<file path="src/rtl/axi_rd_fifo_sched_pkg.sv">
// axi_rd_fifo_sched_pkg: shared AXI codes, field widths and scheduler state encoding
package axi_rd_fifo_sched_pkg;
    localparam int ID_W = 4;
    localparam int LEN_W = 8;
    localparam logic [1:0] AXI_RESP_OKAY = 2'b00;
    localparam logic [1:0] AXI_RESP_SLVERR = 2'b10;
    localparam logic [1:0] AXI_BURST_FIXED = 2'b00;
    localparam logic [1:0] AXI_BURST_INCR = 2'b01;
    localparam logic [1:0] AXI_BURST_WRAP = 2'b10;
    typedef enum logic [7:0] {
        ST_IDLE      = 8'h01,
        ST_BURST     = 8'h02,
        ST_ERR_BURST = 8'h04
    } state_t;
endpackage

</file>
<file path="src/rtl/axi_rd_fifo_sched_cmd_fifo.sv">
// axi_cmd_fifo: synchronous FIFO (power-of-2 depth) holding accepted AR commands
module axi_cmd_fifo
    import axi_rd_fifo_sched_pkg::*;
#(
    parameter int WIDTH = 8,
    parameter int DEPTH = 4
) (
    input  logic                       clk,
    input  logic                       reset_n,
    input  logic                       push,
    input  logic [WIDTH-1:0]           din,
    input  logic                       pop,
    output logic [WIDTH-1:0]           dout,
    output logic                       full,
    output logic                       empty,
    output logic [$clog2(DEPTH):0]     count
);
    localparam int AW = $clog2(DEPTH);
    logic [WIDTH-1:0] mem [DEPTH];
    logic [AW-1:0] wptr, rptr;
    logic do_push, do_pop;

    assign full = count == (AW + 1)'(DEPTH);
    assign empty = count == '0;
    assign do_push = push && !full;
    assign do_pop = pop && !empty;
    assign dout = mem[rptr];

    // pointers and occupancy; pointers wrap naturally because depth is a power of 2
    always_ff @(posedge clk or negedge reset_n) begin
        if (!reset_n) begin
            wptr <= '0;
            rptr <= '0;
            count <= '0;
        end else begin
            wptr <= do_push ? wptr + 1'b1 : wptr;
            rptr <= do_pop ? rptr + 1'b1 : rptr;
            count <= count + (AW + 1)'(do_push) - (AW + 1)'(do_pop);
        end
    end

    // storage needs no reset; only entries behind count are ever read
    always_ff @(posedge clk) begin
        if (do_push) mem[wptr] <= din;
    end
endmodule

</file>
<file path="src/rtl/axi_rd_fifo_sched.sv">
// axi_rd_fifo_sched: shares one AXI4 read port among NUM_FIFO FWFT output FIFOs, in AR order
module axi_rd_fifo_sched
    import axi_rd_fifo_sched_pkg::*;
#(
    parameter int NUM_FIFO   = 4,
    parameter int SEL_W      = 2,
    parameter int SEL_LSB    = 12,
    parameter int CMDQ_DEPTH = 4
) (
    input  logic                clk,
    input  logic                reset_n,
    input  logic [3:0]          axs_s0_arid,
    input  logic [31:0]         axs_s0_araddr,
    input  logic [7:0]          axs_s0_arlen,
    input  logic [2:0]          axs_s0_arsize,
    input  logic [1:0]          axs_s0_arburst,
    input  logic                axs_s0_arvalid,
    output logic                axs_s0_arready,
    output logic [3:0]          axs_s0_rid,
    output logic [1:0]          axs_s0_rresp,
    output logic                axs_s0_rlast,
    output logic                axs_s0_rvalid,
    input  logic                axs_s0_rready,
    input  logic [NUM_FIFO-1:0] out_fifo_empty,
    output logic                out_fifo_pop,
    output logic [SEL_W-1:0]    out_fifo_pop_sel
);
    localparam int ENT_W = ID_W + SEL_W + LEN_W + 1 + 3 + 2;
    localparam int SEL_N = 1 << SEL_W;

    state_t state, state_nxt;
    logic [ID_W-1:0] rid_q, h_id;
    logic [SEL_W-1:0] sel_q, ar_sel, h_sel;
    logic [LEN_W-1:0] beat_cnt, h_len;
    logic [1:0] resp_q, h_burst;
    logic [2:0] h_size;
    logic ar_err, h_err, q_full, q_empty, q_pop, beat_hs, last_hs;
    logic [ENT_W-1:0] q_head;
    logic [$clog2(CMDQ_DEPTH):0] q_count;
    logic [SEL_N-1:0] empty_ext;
    logic unused_ok;

    assign ar_sel = axs_s0_araddr[SEL_LSB +: SEL_W];
    assign ar_err = 32'(ar_sel) >= 32'(NUM_FIFO);
    assign axs_s0_arready = !q_full;
    assign {h_id, h_sel, h_len, h_err, h_size, h_burst} = q_head;
    // error bursts never consult the empty flags, so out-of-range selects may read padding
    assign empty_ext = SEL_N'(out_fifo_empty);
    assign axs_s0_rid = rid_q;
    assign axs_s0_rresp = resp_q;
    assign out_fifo_pop_sel = sel_q;
    assign unused_ok = ^{axs_s0_araddr, h_size, h_burst, q_count};

    axi_cmd_fifo #(.WIDTH(ENT_W), .DEPTH(CMDQ_DEPTH)) u_cmdq (
        .clk   (clk),
        .reset_n(reset_n),
        .push  (axs_s0_arvalid && !q_full),
        .din   ({axs_s0_arid, ar_sel, axs_s0_arlen, ar_err, axs_s0_arsize, axs_s0_arburst}),
        .pop   (q_pop),
        .dout  (q_head),
        .full  (q_full),
        .empty (q_empty),
        .count (q_count)
    );

    // state register
    always_ff @(posedge clk or negedge reset_n) begin
        if (!reset_n) state <= ST_IDLE;
        else state <= state_nxt;
    end

    // next state: load from queue when idle or on the final beat, else fall back to idle after it
    always_comb begin
        state_nxt = q_pop ? (h_err ? ST_ERR_BURST : ST_BURST) : (last_hs ? ST_IDLE : state);
    end

    // R channel and FIFO pop decode; rvalid follows FIFO emptiness for real bursts
    always_comb begin
        axs_s0_rvalid = (state == ST_ERR_BURST) || (state == ST_BURST && !empty_ext[sel_q]);
        beat_hs = axs_s0_rvalid && axs_s0_rready;
        last_hs = beat_hs && beat_cnt == '0;
        q_pop = !q_empty && (state == ST_IDLE || last_hs);
        axs_s0_rlast = axs_s0_rvalid && beat_cnt == '0;
        out_fifo_pop = beat_hs && state == ST_BURST;
    end

    // burst context: loaded on queue pop, beat counter steps down per handshake
    always_ff @(posedge clk or negedge reset_n) begin
        if (!reset_n) begin
            rid_q <= '0;
            sel_q <= '0;
            resp_q <= '0;
            beat_cnt <= '0;
        end else if (q_pop) begin
            rid_q <= h_id;
            sel_q <= h_sel;
            beat_cnt <= h_len;
            resp_q <= h_err ? AXI_RESP_SLVERR : AXI_RESP_OKAY;
        end else if (beat_hs && beat_cnt != '0) begin
            beat_cnt <= beat_cnt - 1'b1;
        end
    end
endmodule

</file>
<file path="config.mk">
export PLATFORM = ihp-sg13g2
export DESIGN_NAME = axi_rd_fifo_sched
export DESIGN_NICKNAME = d
export VERILOG_FILES = /design/src/rtl/axi_rd_fifo_sched_pkg.sv /design/src/rtl/axi_rd_fifo_sched_cmd_fifo.sv /design/src/rtl/axi_rd_fifo_sched.sv
export SDC_FILE = /design/constraint.sdc
export NUM_CORES = 1
export LEC_CHECK = 0
export BUFFER_PORTS_ARGS = -buffer_cell sg13g2_buf_2
export CORE_ASPECT_RATIO = 0.6
export CORE_MARGIN = 30
export CORE_UTILIZATION = 60
export DETAILED_ROUTE_END_ITERATION = 8
export HOLD_SLACK_MARGIN = 0.05
export PLACE_DENSITY = 0.87
export SETUP_SLACK_MARGIN = 0.05
export SLEW_MARGIN = 25
export SYNTH_ARGS = -nofsm -noshare
export SYNTH_HDL_FRONTEND = slang
export SYNTH_SLANG_ARGS = --single-unit
</file>
<file path="constraint.sdc">
create_clock -name clk -period 3.7 [get_ports clk]
set_input_delay 0.74 -clock clk [delete_from_list [all_inputs] [get_ports clk]]
set_output_delay 0.74 -clock clk [all_outputs]
set_load 0.03 [all_outputs]
</file>
==> flow_summary.toml, run 1 <==
[outcome]
status = "complete, but fails checks"
violations = "fanout limit"

[detailed_routing]
routedWlPerCell_um = 28.9
wl_metal4_um = 105
route.detailed.drc = 0
dr.pass1.iters = 4
drt-metal2-wl_um = 5510
wl_um = 10700
postRouteAntennaNets = 0
vias = 2227
viasPerCell = 6.04
drtIter0Drc = 140
routed-wl-metal3_um = 5060

[clocking]
clk_latency_ns = 0.33
ctsHoldBuffers = 0
cts.sinks = 79
clk_path_buf_depth = 2
cts_setup_buffers = 0
cts_tree = "done"
cts_buffers = 17
cts.repair.resized = 0
root_buffer = "buf_4"
cts_max_level = 4
path_clk_slew_ns = 0.03

[setup_path]
path_max_fanout = 8
crit_arrival_ns = 1.53
regToRegStartpoint = "out_fifo_pop_sel[0]"
startpoint = "out_fifo_empty[3]"
endpoint_kind = "output pin"
path_class = "input port to output pin"
critical_path.startpoint_type = "input port"
critPathRequiredTime_ns = 2.96
ff2ff_setup_slack_ns = 1.87

[grt]
grt_util_all_layers = 0.0539
grt_antenna_before_repair = 0
grt_overflow = 0
grt_pass1_vias = 2513
grt_pass1_wl_um = 16800
grt_max_degree = 17

[yosys]
synth_top_area_frac = 0.581
synth.area.mux_share = 0.260
synthXorXnorAreaFrac = 0.0174
ys_top_cells_by_area = "dfrbpq_1 58%, mux2_1 17%, mux4_1 8.6%"
ys_seq_area_frac = 0.581
synthesis.area_sq_mm = 0.00666
yosys_warnings = 1
ys_top_cells_by_count = "79 x dfrbpq_1, 64 x mux2_1, 15 x mux4_1, 15 x nand2_1, 10 x o21ai_1"
yosysMostFrequentCell = "dfrbpq_1"
yosysTopAreaCell = "dfrbpq_1"
yosys.area_share.simple = 0.0706
synthFlopType = "dfrbpq_1"
yosysUniqueCellTypes = 31
avgSynthCellArea_sq_um = 25.0
synth_comb_area_leader = "multiplexers"
synth_compound_area_frac = 0.0349
ys_ff_latch = 79
synthCells = 266

[sta]
worstMarginPinSlew_ns = 0.473
rsz0062_at_grt = "no"
fanout_violations = 1
finalSetupViolCount = 0
tns_ns = 0
max_freq_ghz = 0.441
hold_viol_final = 0
slew_headroom = 0.811
period_share = 0.613
post-route-min-period_ns = 2.27
maxSlewViolCount = 0
skew_ns = 0.00401

[job]
cap_violations = 0

[worst_hold_path]
hold_start = "u_cmdq.mem[0][7]"
min_path_type = "flop to flop"

[finish]
nNetsFinal = 427
utilization = 0.714
insertedDiodeCount = 0
fillers = 451
final_layout_size_suffix_gt1_frac = 0.133
syn_to_final_growth_pct = 15.2

[placed_design]
port_buffers = 31
routabilityCongestion = 0.508
hpwl_um = 8200

[die]
nWellTaps = 0
die_w_um = 196
die_y_um = 142
core-area_sq_mm = 0.0107
start_util = 0.620
num_rows = 21
die_area_sq_mm = 0.0277
io_pins = 69

[power_and_ir_drop]
vdd_ir_drop_max_uv = 3210
power_leakage_nw = 245
power_density_mw_per_mm2 = 438
[cells in the final DEF, fill, tap and decap left out]
| master | instances |
|---|---|
| nand4_1 | 2 |
| a21oi_1 | 4 |
| o21ai_1 | 10 |
| a22oi_1 | 1 |
| xor2_1 | 4 |
| or2_1 | 4 |
| buf_8 | 16 |
| and2_1 | 2 |
| mux2_1 | 64 |
| or3_1 | 1 |
| nor3_1 | 3 |
| nor2_1 | 8 |
| buf_2 | 31 |
| nand2_1 | 15 |
| buf_4 | 1 |
| nand3_1 | 7 |
| a221oi_1 | 3 |
| dfrbpq_1 | 79 |
| a21o_1 | 4 |
| nand3b_1 | 1 |
| xnor2_1 | 4 |
| or4_1 | 3 |
| and3_1 | 1 |
| nor3_2 | 1 |
| inv_1 | 7 |
| nor4_1 | 1 |
| mux4_1 | 15 |
| tielo | 2 |
| tiehi | 56 |
| nand2b_1 | 3 |
| buf_1 | 16 |
[flip-flops by register name, indices dropped and copies added, names as in the netlist]
| name | flops |
|---|---|
| axs_s0_rid | 4 |
| beat_cnt | 8 |
| out_fifo_pop_sel | 2 |
| state | 2 |
| u_cmdq.count | 3 |
| u_cmdq.mem | 56 |
| u_cmdq.rptr | 2 |
| u_cmdq.wptr | 2 |
[final timing paths]
path	endpoint	depth (start not counted)
setup / recovery	out_fifo_pop	5
hold / removal	u_cmdq.mem[0][7]	1
setup reg to reg	u_cmdq.rptr[1]	8
hold reg to reg	u_cmdq.mem[0][7]	1
max in group asynchronous	out_fifo_pop_sel[0]	3
min in group asynchronous	axs_s0_rid[2]	1
[power breakdown]
part	switching [W]	internal, W
Clock	0.000212	0.000326
Combinational	0.000365	0.000537
Sequential	0.000182	0.00174
Total	0.000759	0.00260
[per-stage QoR]
stage | cell area [sq um] | hold slack, ns | instances | power [W] | setup WS (ns)
detailed placement | 7270 | 0.310 | 351 | 0.00284 | 1.37
global route | 7670 | 0.325 | 369 | 0.00351 | 1.38
CTS | 7670 | 0.319 | 369 | 0.00338 | 1.42
global placement | 7270 | 0.308 | 351 | 0.00279 | 1.42
finish | 7670 | 0.317 | 369 | 0.00336 | 1.43
floorplan | 7060 | 0.294 | 322 | 0.00261 | 1.56
[routing by layer]
metal / track usage / vias to the layer above / share of wire
Metal1: - / 1186 / -
Metal2: 0.127 / 1010 / 0.52
Metal3: 0.0929 / 31 / 0.47
Metal4: 0 / 0 / 0.0098
Metal5: 0 / - / 0
[worst max-delay path, stage by stage]
cell    delay [ns]
buf_2         0.06
mux4_1        0.23
or2_1         0.22
inv_1         0.13
buf_2         0.15
[cell type report]
| type | count | area, sq um | share of cell area |
|---|---|---|---|
| Multi-Input combinational cell | 161 | 2550 | 0.333 |
| Inverter | 6 | 32.7 | 0.00426 |
| Clock inverter | 1 | 5.44 | 0.000710 |
| Sequential cell | 79 | 3870 | 0.505 |
| Timing Repair Buffer | 47 | 397 | 0.0518 |
| Clock buffer | 17 | 392 | 0.0511 |
| Tie cell | 58 | 421 | 0.0549 |
[kinds of logic after synthesis]
family / after synthesis
AO/OA/AOI/OAI: 22
AND/OR/NAND/NOR: 52
buffers and inverters: 24
XOR/XNOR: 8
flip-flops: 79
other: 2
multiplexers: 79
Power figures use the tool's default switching activity.
==> run 2, diff against run 1 <==
--- a/config.mk
+++ b/config.mk
@@ -8,10 +8,10 @@
 export BUFFER_PORTS_ARGS = -buffer_cell sg13g2_buf_2
 export CORE_ASPECT_RATIO = 0.6
 export CORE_MARGIN = 30
-export CORE_UTILIZATION = 60
+export CORE_UTILIZATION = 56
 export DETAILED_ROUTE_END_ITERATION = 8
 export HOLD_SLACK_MARGIN = 0.05
-export PLACE_DENSITY = 0.87
+export PLACE_DENSITY = 0.82
 export SETUP_SLACK_MARGIN = 0.05
 export SLEW_MARGIN = 25
 export SYNTH_ARGS = -nofsm -noshare
==> constraint.sdc (replaced) <==
create_clock -name clk -period 2.2 [get_ports clk]
set_input_delay 0.44 -clock clk [delete_from_list [all_inputs] [get_ports clk]]
set_output_delay 0.44 -clock clk [all_outputs]
set_load 0.03 [all_outputs]
==> run 2 against run 1 <==
  * Setup slack lost 0.97 ns
  * Hold slack lost 0.0015 ns
  * The flow still finishes with violations (fanout limit)
  * Combinational power grew 67%
  * Critical path depth shrank 1
  * Flip-flop and latch count is the same
  * Final cell count grew 0.27%
  * Final area grew 5.0%
==> flow_summary.toml, run 2 (synthesis gave the netlist of run 1 again) <==
[setup_path]
ff2ff_setup_slack_ns = 0.51
worstPathCellList = "mux4_1, or2_1, inv_1, buf_2"
path_buf_inv = 2
critical_path.startpoint_type = "flop"
cp_slowest_cell = "mux4_1"
endpoint_kind = "output pin"
critPathRequiredTime_ns = 1.76
path_class = "flop to output pin"
crit_family = "buffers and inverters"
crit_arrival_ns = 1.30
slowest_delay_ns = 0.28
path_max_fanout = 8

[clocking]
cts.sinks = 79
ctsHoldBuffers = 0
cts_buffers = 17
clk_latency_ns = 0.29
cts_max_level = 4
cts_tree = "done"
root_buffer = "buf_8"
cts.repair.resized = 0
path_clk_slew_ns = 0.03
cts_setup_buffers = 0
clk_path_buf_depth = 2

[detailed_routing]
viasPerCell = 5.96
route.detailed.drc = 0
wl_um = 10600
vias = 2205
dr.pass1.iters = 4
drtIter0Drc = 80
routedWlPerCell_um = 28.6
wl_metal4_um = 72
postRouteAntennaNets = 0
routed-wl-metal3_um = 5120
drt-metal2-wl_um = 5380

[sta]
worstMarginPinSlew_ns = 0.438
fanout_violations = 1
maxSlewViolCount = 0
finalWorstSetupSlack_ns = 0.459
rsz0062_at_grt = "no"
skew_ns = 0.00711
hold_viol_final = 0
tns_ns = 0
finalSetupViolCount = 0
slew_headroom = 0.825
period_share = 0.792
post-route-min-period_ns = 1.74
max_freq_ghz = 0.574

[die]
nWellTaps = 0
core-area_sq_mm = 0.0117
num_rows = 22
io_pins = 69
start_util = 0.571
die_y_um = 144
die_area_sq_mm = 0.0290
die_w_um = 201

[grt]
grt_pass1_vias = 2497
grt_antenna_before_repair = 0
grt_max_degree = 17
grt_pass1_wl_um = 16500
grt_overflow = 0
grt_util_all_layers = 0.0508

[placed_design]
hpwl_um = 8040
routabilityCongestion = 0.496
port_buffers = 31
preCtsSetupSlack_ns = 0.262

[finish]
regArea_sq_mm = 0.00387
insertedDiodeCount = 0
syn_to_final_growth_pct = 21.0
final_layout_size_suffix_gt1_frac = 0.138
regMostFlops = "u_cmdq.mem"
fillers = 490
multi_input_area_sq_mm = 0.00255
largest_register_ffs = 56
nNetsFinal = 428
final_cell_mix = "79 x dfrbpq_1, 64 x mux2_1, 56 x tiehi, 32 x buf_2, 16 x buf_16"
layout_commonest_cell = "dfrbpq_1"

[power_and_ir_drop]
internal_power_w = 0.00493
switchingPower_w = 0.00134
clkPwrFrac = 0.245
power_leakage_nw = 291
swShare = 0.214
vdd_ir_drop_max_uv = 5620
seq_power_share = 0.515
pwr-share-comb = 0.241
power_density_mw_per_mm2 = 779

[job]
cap_violations = 0

[worst_hold_path]
min_path_type = "flop to flop"

[outcome]
status = "complete, but fails checks"
violations = "fanout limit"
run 2: cell count changes in the layout (fill, tap and decap cells not counted), sizes merged:
cell	change
buf	+1
run 2: final timing paths:
| path | from | end | depth (start not counted) |
|---|---|---|---|
| max in group asynchronous | reset_n | out_fifo_pop_sel[0] | 3 |
| min in group asynchronous | reset_n | out_fifo_pop_sel[1] | 1 |
| worst min-delay path | u_cmdq.mem[2][6] | u_cmdq.mem[2][6] | 1 |
| worst max-delay path | out_fifo_pop_sel[0] | out_fifo_pop | 4 |
| worst min register to register | u_cmdq.mem[2][6] | u_cmdq.mem[2][6] | 1 |
| worst max register to register | out_fifo_pop_sel[0] | u_cmdq.rptr[1] | 6 |
run 2: per-layer routing:
metal	global-route usage	share of wire	up-vias
Metal3	0.0923	0.48	23
Metal1	-	-	1191
Metal2	0.112	0.51	991
Metal5	0	0	-
Metal4	0	0.0068	0
run 2: metrics by stage:
step	hold WS, ns	utilization	cell area [sq um]	cells	power (W)
finish	0.315	0.691	8050	370	0.00627
global route	0.321	0.691	8050	370	0.00652
CTS	0.319	0.691	8050	370	0.00632
detailed placement	0.309	0.626	7300	352	0.00477
global placement	0.308	0.626	7300	352	0.00471
floorplan	0.294	-	7060	322	0.00439
run 2: area by class of cell:
cell class,instances,area share
clock buffer,17,0.0931
clock inverter,1,0.000676
inverter,6,0.00406
multi-input combinational,161,0.317
sequential,79,0.481
tie,58,0.0523
timing repair buffer,48,0.0525
run 2: power groups by stage:
| stage | logic, W | registers, W | clock network (W) |
|---|---|---|---|
| floorplan | 0.00121 | 0.00318 | 0 |
| CTS | 0.00153 | 0.00324 | 0.00156 |
| global route | 0.00163 | 0.00329 | 0.00160 |
| finish | 0.00151 | 0.00323 | 0.00153 |
| global placement | 0.00148 | 0.00323 | 0 |
| detailed placement | 0.00152 | 0.00325 | 0 |
==> run 3, diff against run 2 <==
--- a/config.mk
+++ b/config.mk
@@ -5,13 +5,14 @@
 export SDC_FILE = /design/constraint.sdc
 export NUM_CORES = 1
 export LEC_CHECK = 0
+export ABC_AREA = 1
 export BUFFER_PORTS_ARGS = -buffer_cell sg13g2_buf_2
 export CORE_ASPECT_RATIO = 0.6
 export CORE_MARGIN = 30
-export CORE_UTILIZATION = 56
+export CORE_UTILIZATION = 50
 export DETAILED_ROUTE_END_ITERATION = 8
 export HOLD_SLACK_MARGIN = 0.05
-export PLACE_DENSITY = 0.82
+export PLACE_DENSITY = 0.77
 export SETUP_SLACK_MARGIN = 0.05
 export SLEW_MARGIN = 25
 export SYNTH_ARGS = -nofsm -noshare
==> constraint.sdc (replaced) <==
create_clock -name clk -period 1.6 [get_ports clk]
set_input_delay 0.32 -clock clk [delete_from_list [all_inputs] [get_ports clk]]
set_output_delay 0.32 -clock clk [all_outputs]
set_load 0.03 [all_outputs]
==> run 3 against run 2 <==
  * The flow still finishes with violations (fanout limit)
  * Critical endpoint is now u_cmdq.count[2]
  * Final area up 3.0%
  * Hold slack worse by 0.061 ns
  * Synthesized cell count grew 48%
==> flow_summary.toml, run 3 <==
[yosys]
synthesis.area_sq_mm = 0.00659
ys_seq_area_frac = 0.588
synthCells = 395
yosys_warnings = 1
ys_top_cells_by_count = "81 x o21ai_1, 79 x dfrbpq_1, 77 x nand2_1"
ys_ff_latch = 79
yosysTopAreaCell = "dfrbpq_1"
synth_top_area_frac = 0.588
ys_top_cells_by_area = "dfrbpq_1 59%, o21ai_1 11%, nand2_1 8.5%"
avgSynthCellArea_sq_um = 16.7
yosysUniqueCellTypes = 29
synthFlopType = "dfrbpq_1"
yosysMostFrequentCell = "o21ai_1"

[clocking]
root_buffer = "buf_8"
cts.sinks = 79
cts_tree = "done"
clk_latency_ns = 0.29
cts_max_level = 4
ctsHoldBuffers = 0
cts_buffers = 17
clk_path_buf_depth = 2
path_clk_slew_ns = 0.03

[die]
start_util = 0.513
die_w_um = 208
io_pins = 69
num_rows = 23
nWellTaps = 0
core-area_sq_mm = 0.0129
die_y_um = 149
die_area_sq_mm = 0.0310

[sta]
post-route-min-period_ns = 1.47
maxSlewViolCount = 0
tns_ns = 0
max_freq_ghz = 0.681
worstMarginPinSlew_ns = 0.346
finalSetupViolCount = 0
skew_ns = 0.00506
rsz0062_at_grt = "yes"
fanout_violations = 1
period_share = 0.918
hold_ws_ns = 0.254
hold_viol_final = 0
slew_headroom = 0.862

[setup_path]
cp_slowest_cell = "dfrbpq_2"
endpoint_kind = "flop"
path_class = "flop to flop"
slowest_delay_ns = 0.19
worstPathCellList = "nor2_2, nand4_1, nor4_2, buf_1, nand2_2, nand2_2, nand3_1, buf_1, a21oi_2, nand2_2, nand2_2, nand2_2, nand2_1"
crit_arrival_ns = 1.64
path_buf_inv = 2
path_max_fanout = 3
critPathMostFrequentCell = "nand2_2"
crit_family = "simple AND/OR/NAND/NOR gates"
critPathRequiredTime_ns = 1.78
critical_path.startpoint_type = "flop"

[power_and_ir_drop]
vdd_ir_drop_max_uv = 27200
power_density_mw_per_mm2 = 1010
power_leakage_nw = 345

[finish]
fin_area_sq_mm = 0.00829
regMostFlops = "u_cmdq.mem"
final_layout_size_suffix_gt1_frac = 0.129
syn_to_final_growth_pct = 25.9
largest_register_ffs = 56
nNetsFinal = 591
layout_commonest_cell = "o21ai_1"
final_cells = 533
utilization = 0.645
insertedDiodeCount = 0
final_cell_mix = "81 x o21ai_1, 76 x nand2_1, 76 x dfrbpq_1, 56 x tiehi, 46 x buf_1"
fillers = 620

[placed_design]
dpl.cell_count = 499
hpwl_um = 9250
routabilityCongestion = 0.479
port_buffers = 31
placed_cell_area_sq_mm = 0.00741

[outcome]
violations = "fanout limit"
status = "complete, but fails checks"

[grt]
grt_util_all_layers = 0.0570
grt_antenna_before_repair = 0
grt_max_degree = 17
grt_overflow = 0
top_usage_layer = "Metal2"
grt_pass1_vias = 3175
grtUsagemetal4 = 0
metal2_usage = 0.146
grt_pass1_wl_um = 20200
use_metal3 = 0.0884

[worst_hold_path]
min_path_type = "input port to async pin"

[detailed_routing]
wl_um = 12500
vias = 3033
drtIter0Drc = 203
postRouteAntennaNets = 0
dr.pass1.iters = 4
route.detailed.drc = 0
viasPerCell = 5.69
routedWlPerCell_um = 23.4

[job]
cap_violations = 0
-- run 3: final timing paths --
check / start / end / slack (ns) / cells past startpoint
min in group clk: axs_s0_arid[2] / u_cmdq.mem[2][17] / 0.26 / 3
worst min-delay path: reset_n / u_cmdq.count[1] / 0.25 / 1
worst max register to register: beat_cnt[0] / u_cmdq.count[2] / 0.13 / 13
worst min register to register: u_cmdq.mem[1][13] / u_cmdq.mem[1][13] / 0.29 / 2
worst max-delay path: beat_cnt[0] / u_cmdq.count[2] / 0.13 / 13
max in group asynchronous: reset_n / axs_s0_rid[3] / 0.92 / 3
-- run 3: area by class of cell --
class / count / area, sq um / area share
clock inverters: 1 / 5.44 / 0.000656
flip-flops and latches: 79 / 3880 / 0.467
multi-input cells: 254 / 2340 / 0.282
inverters: 42 / 232 / 0.0280
repair buffers: 82 / 666 / 0.0803
clock buffers: 17 / 749 / 0.0904
tie cells: 58 / 421 / 0.0508
-- run 3: per-layer routing --
| metal | routed length (um) | vias to the layer above | part of all wire |
|---|---|---|---|
| Metal5 | 0 | - | 0 |
| Metal4 | 351 | 0 | 0.028 |
| Metal3 | 5210 | 69 | 0.42 |
| Metal2 | 6900 | 1369 | 0.55 |
| Metal1 | - | 1595 | - |
-- run 3: logic make-up (layout without fill, tap and decap cells) --
logic type | Yosys count | in the layout | synth area share
and+or+nand+nor | 135 | 135 | 0.168
AOI/OAI and AO/OA | 103 | 103 | 0.149
DFF | 79 | 79 | 0.588
buffers and inverters | 60 | 142 | 0.0554
xor gates and xnor gates | 11 | 11 | 0.0242
muxes | 5 | 5 | 0.0138
other | 2 | 58 | 0.00220
-- run 3: report_power, final --
group	total [W]	internal, W	switching [W]
sequential	0.00428	0.00394	0.000340
combinational	0.00202	0.000792	0.00123
clock	0.00211	0.00150	0.000616
-- run 3: per-stage QoR --
stage          setup WS (ns)  power (W)
2_1_floorplan         0.0921    0.00557
3_3_place_gp           0.127    0.00608
3_5_place_dp          0.0812    0.00621
4_1_cts               0.0518    0.00843
5_1_grt               0.0258    0.00884
6_report               0.132    0.00841
-- run 3: timing repair --
action                     CTS  global route
gates resized for setup      2             3
setup buffers               14             4
pin swaps                    3             4
setup endpoints to repair    2             8
-- run 3: worst register-to-register path, stage by stage (launching register included) --
cell and delay, ns:
dfrbpq_2 0.19, nor2_2 0.07, nand4_1 0.19, nor4_2 0.16, buf_1 0.12, nand2_2 0.07
nand2_2 0.05, nand3_1 0.10, buf_1 0.12, a21oi_2 0.11, nand2_2 0.09, nand2_2 0.04
nand2_2 0.04, nand2_1 0.03
